===== src/rtl/fft_twiddle_scale_if.sv =====
// Bundles the sample stream, the twiddle ROM port and the product stream of
// fft_twiddle_scale.
//
// Handshake: in_ena qualifies in_real/in_imag/in_sop for one clk_fft cycle.
// out_ena qualifies rr/ri_scaled_shifted, out_sop, frame_done and frame_err
// for one cycle. Neither side can stall the other, so there is no ready signal.
//
// Modports:
//   slave  - the twiddle stage: consumes samples and ROM data, drives the
//            ROM address and the products.
//   master - the environment: upstream sub-FFT, twiddle ROM and downstream
//            combine stage.
interface fft_twiddle_scale_if #(
    parameter int data_width            = 16,
    parameter int twiddle_width         = 16,
    parameter int log2_transform_length = 15
);
    logic signed [data_width-1:0]      in_real;
    logic signed [data_width-1:0]      in_imag;
    logic                              in_ena;
    logic                              in_sop;
    logic [log2_transform_length-2:0]  tw_rom_addr;
    logic signed [twiddle_width-1:0]   tw_rom_real;
    logic signed [twiddle_width-1:0]   tw_rom_imag;
    logic signed [data_width+1:0]      rr_scaled_shifted;
    logic signed [data_width+1:0]      ri_scaled_shifted;
    logic                              out_ena;
    logic                              out_sop;
    logic                              frame_done;
    logic                              frame_err;

    modport slave (
        input  in_real, in_imag, in_ena, in_sop, tw_rom_real, tw_rom_imag,
        output tw_rom_addr, rr_scaled_shifted, ri_scaled_shifted,
               out_ena, out_sop, frame_done, frame_err
    );

    modport master (
        output in_real, in_imag, in_ena, in_sop, tw_rom_real, tw_rom_imag,
        input  tw_rom_addr, rr_scaled_shifted, ri_scaled_shifted,
               out_ena, out_sop, frame_done, frame_err
    );
endinterface


===== src/rtl/fft_twiddle_scale.sv =====
// Twiddle-multiply and scale stage for the final radix-2 combine.
// The stage multiplies each bottom-half sample by W_N^k, which it reads from
// an external ROM with a 2-cycle read latency. It rounds the complex product
// and shifts it back to data_width+2 bits.
//
// Ports:
//   clk_fft     - sole clock, rising edge
//   reset_n     - asynchronous active-low reset
//   bus         - fft_twiddle_scale_if.slave: samples in, ROM address/data,
//                 products out with out_ena/out_sop/frame_done/frame_err
//   dbg_state_o - 1 while the frame FSM is in RUN, 0 in IDLE
//
// Pipeline: an accepted sample is registered at edge E (stage 0). The ROM
// address is registered at E+1. The ROM answers after E+3. The products are
// registered at E+4 and the rounded result at E+5. Latency is fixed at 5.
module fft_twiddle_scale #(
    parameter int data_width            = 16,
    parameter int twiddle_width         = 16,
    parameter int transform_length      = 32768,
    parameter int log2_transform_length = 15
) (
    input  logic               clk_fft,
    input  logic               reset_n,
    fft_twiddle_scale_if.slave bus,
    output logic               dbg_state_o
);
    localparam int KW = log2_transform_length - 1;
    localparam int PW = data_width + twiddle_width;
    localparam int SW = PW + 1;
    localparam int OW = data_width + 2;
    localparam int SH = twiddle_width - 1;
    localparam logic [KW-1:0]        K_LAST = KW'(transform_length / 2 - 1);
    localparam logic signed [SW-1:0] RND    = SW'(2 ** (twiddle_width - 2));

    typedef enum logic {IDLE = 1'b0, RUN = 1'b1} state_t;

    state_t        state_q, state_d;
    logic [KW-1:0] k_q, k_d;
    logic          accept;
    logic          err_tag;
    logic          done_tag;

    // Tags: bit n is the tag of the sample registered n edges after acceptance.
    logic [4:0]    v_q, sop_q, done_q, err_q;
    logic [KW-1:0] k0_q;
    logic signed [data_width-1:0] d_re_q [4];
    logic signed [data_width-1:0] d_im_q [4];
    logic signed [PW-1:0] p_rr_q, p_ii_q, p_ri_q, p_ir_q;
    logic signed [SW-1:0] sum_r, sum_i;
    logic signed [OW-1:0] rr_d, ri_d;

    // In IDLE, only a sop opens a frame. In RUN, every in_ena is a sample,
    // and a sop restarts the index.
    always_comb begin
        state_d  = state_q;
        k_d      = k_q;
        accept   = 1'b0;
        err_tag  = 1'b0;
        done_tag = 1'b0;
        case (state_q)
            IDLE:    accept = bus.in_ena & bus.in_sop;
            RUN:     accept = bus.in_ena;
            default: accept = 1'b0;
        endcase
        if (accept) begin
            k_d      = bus.in_sop ? '0 : k_q + KW'(1);
            err_tag  = (state_q == RUN) && bus.in_sop && (k_q != K_LAST);
            done_tag = (k_d == K_LAST);
            state_d  = done_tag ? IDLE : RUN;
        end
    end

    // Round half up, then drop the Q1.(twiddle_width-1) fraction bits.
    always_comb begin
        sum_r = SW'(p_rr_q) - SW'(p_ii_q) + RND;
        sum_i = SW'(p_ri_q) + SW'(p_ir_q) + RND;
        rr_d  = OW'(sum_r >>> SH);
        ri_d  = OW'(sum_i >>> SH);
    end

    always_ff @(posedge clk_fft or negedge reset_n) begin
        if (!reset_n) begin
            state_q               <= IDLE;
            k_q                   <= '0;
            v_q                   <= '0;
            sop_q                 <= '0;
            done_q                <= '0;
            err_q                 <= '0;
            k0_q                  <= '0;
            d_re_q                <= '{default: '0};
            d_im_q                <= '{default: '0};
            p_rr_q                <= '0;
            p_ii_q                <= '0;
            p_ri_q                <= '0;
            p_ir_q                <= '0;
            bus.tw_rom_addr       <= '0;
            bus.rr_scaled_shifted <= '0;
            bus.ri_scaled_shifted <= '0;
            bus.out_ena           <= 1'b0;
            bus.out_sop           <= 1'b0;
            bus.frame_done        <= 1'b0;
            bus.frame_err         <= 1'b0;
        end else begin
            state_q   <= state_d;
            k_q       <= k_d;
            v_q       <= {v_q[3:0], accept};
            sop_q     <= {sop_q[3:0], accept & bus.in_sop};
            done_q    <= {done_q[3:0], done_tag};
            err_q     <= {err_q[3:0], err_tag};
            k0_q      <= k_d;
            d_re_q[0] <= bus.in_real;
            d_im_q[0] <= bus.in_imag;
            for (int i = 1; i < 4; i++) begin
                d_re_q[i] <= d_re_q[i-1];
                d_im_q[i] <= d_im_q[i-1];
            end
            // The address only moves on accepted samples, so it holds across gaps.
            if (v_q[0]) begin
                bus.tw_rom_addr <= k0_q;
            end
            // Stage 3 data meets the ROM word for the same sample here.
            p_rr_q <= PW'(d_re_q[3]) * PW'(bus.tw_rom_real);
            p_ii_q <= PW'(d_im_q[3]) * PW'(bus.tw_rom_imag);
            p_ri_q <= PW'(d_re_q[3]) * PW'(bus.tw_rom_imag);
            p_ir_q <= PW'(d_im_q[3]) * PW'(bus.tw_rom_real);
            bus.out_ena    <= v_q[4];
            bus.out_sop    <= sop_q[4];
            bus.frame_done <= done_q[4];
            bus.frame_err  <= err_q[4];
            if (v_q[4]) begin
                bus.rr_scaled_shifted <= rr_d;
                bus.ri_scaled_shifted <= ri_d;
            end
        end
    end

    assign dbg_state_o = (state_q == RUN);
endmodule


===== src/flat_wrapper.sv =====
// flat-port wrapper written by rule: the top's interface ports become plain ports
module fft_twiddle_scale_flat 
#(
    parameter int data_width            = 16,
    parameter int twiddle_width         = 16,
    parameter int transform_length      = 32768,
    parameter int log2_transform_length = 15
)
  (clk_fft, reset_n, dbg_state_o, bus_in_real, bus_in_imag, bus_in_ena, bus_in_sop, bus_tw_rom_real, bus_tw_rom_imag, bus_tw_rom_addr, bus_rr_scaled_shifted, bus_ri_scaled_shifted, bus_out_ena, bus_out_sop, bus_frame_done, bus_frame_err);
  fft_twiddle_scale_if #(.data_width(data_width), .twiddle_width(twiddle_width), .log2_transform_length(log2_transform_length)) bus_i ();
  input  logic clk_fft;
  input  logic reset_n;
  output logic dbg_state_o;
  input wire logic [$bits(bus_i.in_real)-1:0] bus_in_real;
  input wire logic [$bits(bus_i.in_imag)-1:0] bus_in_imag;
  input wire logic [$bits(bus_i.in_ena)-1:0] bus_in_ena;
  input wire logic [$bits(bus_i.in_sop)-1:0] bus_in_sop;
  input wire logic [$bits(bus_i.tw_rom_real)-1:0] bus_tw_rom_real;
  input wire logic [$bits(bus_i.tw_rom_imag)-1:0] bus_tw_rom_imag;
  output wire logic [$bits(bus_i.tw_rom_addr)-1:0] bus_tw_rom_addr;
  output wire logic [$bits(bus_i.rr_scaled_shifted)-1:0] bus_rr_scaled_shifted;
  output wire logic [$bits(bus_i.ri_scaled_shifted)-1:0] bus_ri_scaled_shifted;
  output wire logic [$bits(bus_i.out_ena)-1:0] bus_out_ena;
  output wire logic [$bits(bus_i.out_sop)-1:0] bus_out_sop;
  output wire logic [$bits(bus_i.frame_done)-1:0] bus_frame_done;
  output wire logic [$bits(bus_i.frame_err)-1:0] bus_frame_err;
  assign bus_i.in_real = bus_in_real;
  assign bus_i.in_imag = bus_in_imag;
  assign bus_i.in_ena = bus_in_ena;
  assign bus_i.in_sop = bus_in_sop;
  assign bus_i.tw_rom_real = bus_tw_rom_real;
  assign bus_i.tw_rom_imag = bus_tw_rom_imag;
  assign bus_tw_rom_addr = bus_i.tw_rom_addr;
  assign bus_rr_scaled_shifted = bus_i.rr_scaled_shifted;
  assign bus_ri_scaled_shifted = bus_i.ri_scaled_shifted;
  assign bus_out_ena = bus_i.out_ena;
  assign bus_out_sop = bus_i.out_sop;
  assign bus_frame_done = bus_i.frame_done;
  assign bus_frame_err = bus_i.frame_err;
  fft_twiddle_scale #(.data_width(data_width), .twiddle_width(twiddle_width), .transform_length(transform_length), .log2_transform_length(log2_transform_length)) u_core (.clk_fft(clk_fft), .reset_n(reset_n), .bus(bus_i), .dbg_state_o(dbg_state_o));
endmodule

===== config.mk =====
export PLATFORM = ihp-sg13g2
export DESIGN_NAME = fft_twiddle_scale_flat
export DESIGN_NICKNAME = d
export VERILOG_FILES = /design/src/rtl/fft_twiddle_scale_if.sv /design/src/rtl/fft_twiddle_scale.sv /design/src/flat_wrapper.sv
export SDC_FILE = /design/constraint.sdc
export NUM_CORES = 2
export LEC_CHECK = 0
export BUFFER_PORTS_ARGS = -buffer_cell sg13g2_buf_2
export CAP_MARGIN = 0
export CORE_ASPECT_RATIO = 0.5
export CORE_UTILIZATION = 50
export DETAILED_ROUTE_END_ITERATION = 10
export PLACE_DENSITY = 0.65
export SYNTH_ARGS = -nofsm -noshare
export SYNTH_HDL_FRONTEND = slang
export SYNTH_SLANG_ARGS = --single-unit

===== constraint.sdc =====
create_clock -name clk_fft -period 9.3 [get_ports clk_fft]
set_input_delay 0 -clock clk_fft [delete_from_list [all_inputs] [get_ports clk_fft]]
set_output_delay 0 -clock clk_fft [all_outputs]
set_load 0.02 [all_outputs]

# == Word level (Yosys, flattened, before mapping) ==
# Cells that the tools add are included.
# Widths: inputs -> output; s select.
# op_classes
add_sub_neg,5
n_mul,4
n_div,0
order_cmp,0
eq_ne,2
n_shift,0
n_mux,5
bitwise,3
reduce_logical,2
# ops
operator,n
$mul 16x16->32,4
$add 33x16->33 const B,2
$add 32x32->33,1
$sub 32x32->33,1
$add 14x1->14 const B,1
$eq 14x14->1 const B,1
$mux 14,1
$ne 14x14->1 const B,1
$mux 1,3
$and 1x1->1,2
$logic_and 1x1->1,2
$pmux 1 s2,1
$not 1->1,1
# word_totals
reg_bits,345
latch_bits,0
mem_bits_rw,0
romBits,0
input_bits,68
output_inout_bits,55
mem_count,0

# == Logic depth before layout (Yosys ltp) ==
# logic_depth
word_depth,4
depth_mapped,45

# == Worst setup path before layout ==
# Ideal clock, no wire load.
# synth_path
path_type,reg-to-reg
start,register u_core.d_re_q[5] in the netlist's numbering
end,register u_core.p_rr_q[31]
arrival_ns,4.476
required_ns,9.174
slack_ns,4.698
path_stages_with_launch,42
n_path_buf,8
period_less_slack_ns,4.602
cell_sequence,dfrbpq_1 -> buf_16 -> nand2_1 -> xor2_1 -> xor2_1 -> xnor2_1 -> xnor2_1 -> mux2_1 -> or4_1 -> a21o_1 -> buf_2 -> and3_2 -> buf_2 -> o21ai_1 -> nand3b_1 -> a221oi_1 -> o21ai_1 -> buf_4 -> [6 not listed] -> buf_4 -> a22oi_1 -> a21o_1 -> nand3_1 -> buf_4 -> o21ai_1 -> nand2_2 -> nand3_1 -> and2_1 -> o21ai_1 -> buf_4 -> a21oi_2 -> o21ai_1 -> nor3_2 -> or4_2 -> nor2b_2 -> o21ai_1 -> xnor2_1
# synth_between
elab_chain_len,1
# synth_lines
item,line,text
"start, declared",fft_twiddle_scale.sv:46,logic signed [data_width-1:0] d_re_q [4];
"start signal, assigned by index",fft_twiddle_scale.sv:114,d_re_q[i] <= d_re_q[i-1];
$mul 16x16->32,fft_twiddle_scale.sv:122,p_rr_q <= PW'(d_re_q[3]) * PW'(bus.tw_rom_real);
"end signal, assigned",fft_twiddle_scale.sv:122,
"end, declared",fft_twiddle_scale.sv:48,"logic signed [PW-1:0] p_rr_q, p_ii_q, p_ri_q, p_ir_q;"
# Every way passes these cells.
# A chain may end at the register's enable or synchronous reset.

# == Worst setup path in the final report ==
# layout_path
start,register u_core.d_im_q[1] in the netlist's numbering
end,register u_core.p_ir_q[30]
# layout_between
elab_chain_len,1
# layout_lines
item,line,text
"start, declared",fft_twiddle_scale.sv:47,logic signed [data_width-1:0] d_im_q [4];
"start signal, assigned by index",fft_twiddle_scale.sv:115,d_im_q[i] <= d_im_q[i-1];
$mul 16x16->32,fft_twiddle_scale.sv:125,p_ir_q <= PW'(d_im_q[3]) * PW'(bus.tw_rom_real);
"end signal, assigned",fft_twiddle_scale.sv:125,
"end, declared",fft_twiddle_scale.sv:48,
# Every way passes these cells.

==> impl_metrics.ini <==
[cells_and_area]
layout-drive-gt1-share_pct = 2.38
final_cell_mix = 1756 x nand2_1, 1725 x xnor2_1, 1040 x o21ai_1, 772 x nor2_1, 651 x a21oi_1
finalCoreUtilization_pct = 49.5
nets = 10094
syn_to_final_growth_pct = -2.55
final_common_cell = nand2_1
seq_area_mm2 = 0.0169
diodes = 0
multi_input_area_mm2 = 0.0887
stdcell_area_mm2 = 0.116
nFillCells = 14608

[cts]
clk_pin_slew_ns = 0.03
cts_tree = built
numCtsBuffers = 53
htree_levels = 3
cts_root_buf = buf_16
postCtsSetupRepairBufs = 0
clk_latency_ns = 0.33
clock-sinks = 345
clockBufferDepth = 3

[run]
max_cap_violations = 0

[synthesis]
yosysUniqueCellTypes = 42
ys_warn_count = 1
synth_area_leaders = xnor2_1 21%, dfrbpq_1 14%, nand2_1 11%
synth_largest_area_cell = xnor2_1
ys_seq_area_share_pct = 14.2
synthesis.nets = 10397
synth_area_mm2 = 0.119
synth_top_cell_area_share_pct = 21.0
netlist_instances = 10329
ys_seq_elements = 345
avgSynthCellArea_um2 = 11.5

[detailed_routing]
vias_per_cell = 6.21
drt_wl_total_mm = 255
first_pass_iters = 5
route.detailed.drc = 0
drt_iter0_markers = 3313
wl_per_cell_um = 25.4
wl_metal3_mm = 127
dr_wl_metal4_mm = 11.7
drtAntennaViolNets = 0
vias = 62288
wl_metal2_mm = 116

[floorplanning]
core_mm2 = 0.235
dieWidth_um = 725
die_y_um = 380
start_util_pct = 50.8
floorplan.io_pins = 123
tapCellCount = 0
num_rows = 90
die_area_mm2 = 0.276

[worst_setup_path]
slowest_stage = a221oi_1
critPathCaptureType = register
crit_fanout = 8
start_kind = register
r2r_end = u_core.p_ir_q[30]
crit_path_max_incr_delay_ns = 0.39
reg2reg_from = u_core.d_im_q[1]
cp-startpoint = u_core.d_im_q[1]
crit_path_end = u_core.p_ir_q[30]
crit_arrival_ns = 6.14
rrSetupSlack_ns = 3.34
rr_worst_depth = 37
cp.required_ns = 9.48
criticalPathCategory = reg2reg

[sta]
tightest_slew_ns = 0.818
hold_viol = 0
period_needed_ns = 5.96
skew_ns = 0.0349
tns_ns = 0
drv_slew = 0
fmax_mhz = 168
setup_violations = 0
relSlewSlack_pct = 67.4
drv_fanout = 0
rsz0062_at_grt = no
timing.final.crit_share_pct = 64.0

[grt]
grt_pass1_vias = 60336
grt_first_pass_wirelength_mm = 388
globalRouteOverflowTotal = 0
antenna_found_initial = 0
grt_start_max_net_pins = 9
grt_use_total_pct = 11.5

[power_and_ir_drop]
pwr-share-comb_pct = 75.5
p_leak_nw = 7880
power_density_mw_per_mm2 = 166
clkPwrFrac_pct = 7.4
swShare_pct = 47.2
p_int_mw = 10.2
power_mw = 19.3
ir_drop_mv = 27.3
p_sw_mw = 9.11
seq_power_share_pct = 17.2

[place]
placed_area_mm2 = 0.112
place.gp.congestion = 0.506
hpwlAfterDp_mm = 215
numPortBuffers = 122

[worst_hold_path]
hold_path_class = in2reg

[outcome]
outcome = finished, final reports clean
-- kinds of logic after synthesis --
group	after synthesis	synth area share, %
simple gates	4104	28.1
compound gates	2119	17.4
xor+xnor	2297	28.0
mux	68	1.04
buf+inv	1396	11.3
flops	345	14.2
-- per-layer routing --
| layer | vias to the layer above | part of all wire (%) | GRT usage (%) |
|---|---|---|---|
| Metal1 | 32644 | - | - |
| Metal2 | 28172 | 45 | 24.3 |
| Metal3 | 1440 | 50 | 21.5 |
| Metal4 | 32 | 4.6 | 0.360 |
| Metal5 | - | 0.10 | 0 |
-- metrics by stage --
stage	hold WS, ns	instances	worst slack (ns)
final	0.131	10030	3.34
after global routing	0.00358	10030	2.79
after CTS	0.00129	10030	3.39
after detailed placement	0.0910	9909	3.46
after global placement	0.0908	9909	3.53
after floorplan	0.0322	10329	4.70
-- area by class of cell --
type / instances / area share (%)
timing repair buffer: 772 / 5.50
sequential: 345 / 14.6
multi-input combinational: 8588 / 76.4
clock buffer: 58 / 2.27
clock inverter: 1 / 0.00625
inverter: 266 / 1.25
-- critical path: cells and delay by family (launching register included) --
| family | cells | cell delay [ns] |
|---|---|---|
| buffers and inverters | 5 | 1.04 |
| DFF | 1 | 0.20 |
| AOI/OAI and AO/OA | 17 | 2.44 |
| and+or+nand+nor | 11 | 1.47 |
| xor gates and xnor gates | 4 | 0.68 |
-- synthesized netlist by cell type, drive strengths merged --
| master | instances |
|---|---|
| a21o | 186 |
| a21oi | 664 |
| a221oi | 82 |
| a22oi | 147 |
| and2 | 325 |
| and3 | 35 |
| and4 | 13 |
| buf | 1130 |
| dfrbpq | 345 |
| inv | 266 |
| mux2 | 68 |
| nand2 | 1777 |
| nand2b | 268 |
| nand3 | 165 |
| nand3b | 32 |
| nand4 | 105 |
| nor2 | 779 |
| nor2b | 184 |
| nor3 | 105 |
| nor4 | 26 |
| o21ai | 1040 |
| or2 | 262 |
| or3 | 21 |
| or4 | 7 |
| xnor2 | 1725 |
| xor2 | 572 |
-- power by group through the flow --
stage	clock [mW]	sequential [mW]	combinational, mW
floorplan	0	3.25	12.6
global placement	0	3.32	14.3
detailed placement	0	3.32	14.5
CTS	1.43	3.31	14.6
global route	1.49	3.34	16.2
finish	1.42	3.31	14.6
-- worst min-delay path by stage --
stage                             end  depth (start not counted)            start
finish              u_core.d_im_q[48]                          2   bus_in_imag[0]
global route        u_core.d_im_q[55]                          2   bus_in_imag[7]
CTS                 u_core.d_im_q[50]                          2   bus_in_imag[2]
detailed placement  u_core.d_im_q[62]                          1  bus_in_imag[14]
global placement    u_core.d_im_q[63]                          1  bus_in_imag[15]
floorplan           u_core.d_im_q[48]                          0   bus_in_imag[0]
-- flip-flops by register name, summed over array words and instances, names as in the netlist, 14 cells and up --
register	flops
u_core.k_q	14
u_core.bus.rr_scaled_shifted	18
u_core.p_ri_q	32
u_core.d_im_q	64
u_core.d_re_q	64
u_core.p_rr_q	32
u_core.p_ir_q	32
u_core.p_ii_q	32
u_core.bus.ri_scaled_shifted	18
u_core.bus.tw_rom_addr	14
-- repair_timing --
action | 4_1_cts | 5_1_grt
setup endpoints to repair | 0 | 0
hold buffers | 62 | 0
gates resized for setup | 0 | 0
hold endpoints to repair | 60 | 0
(Power assumes the default switching activity.)
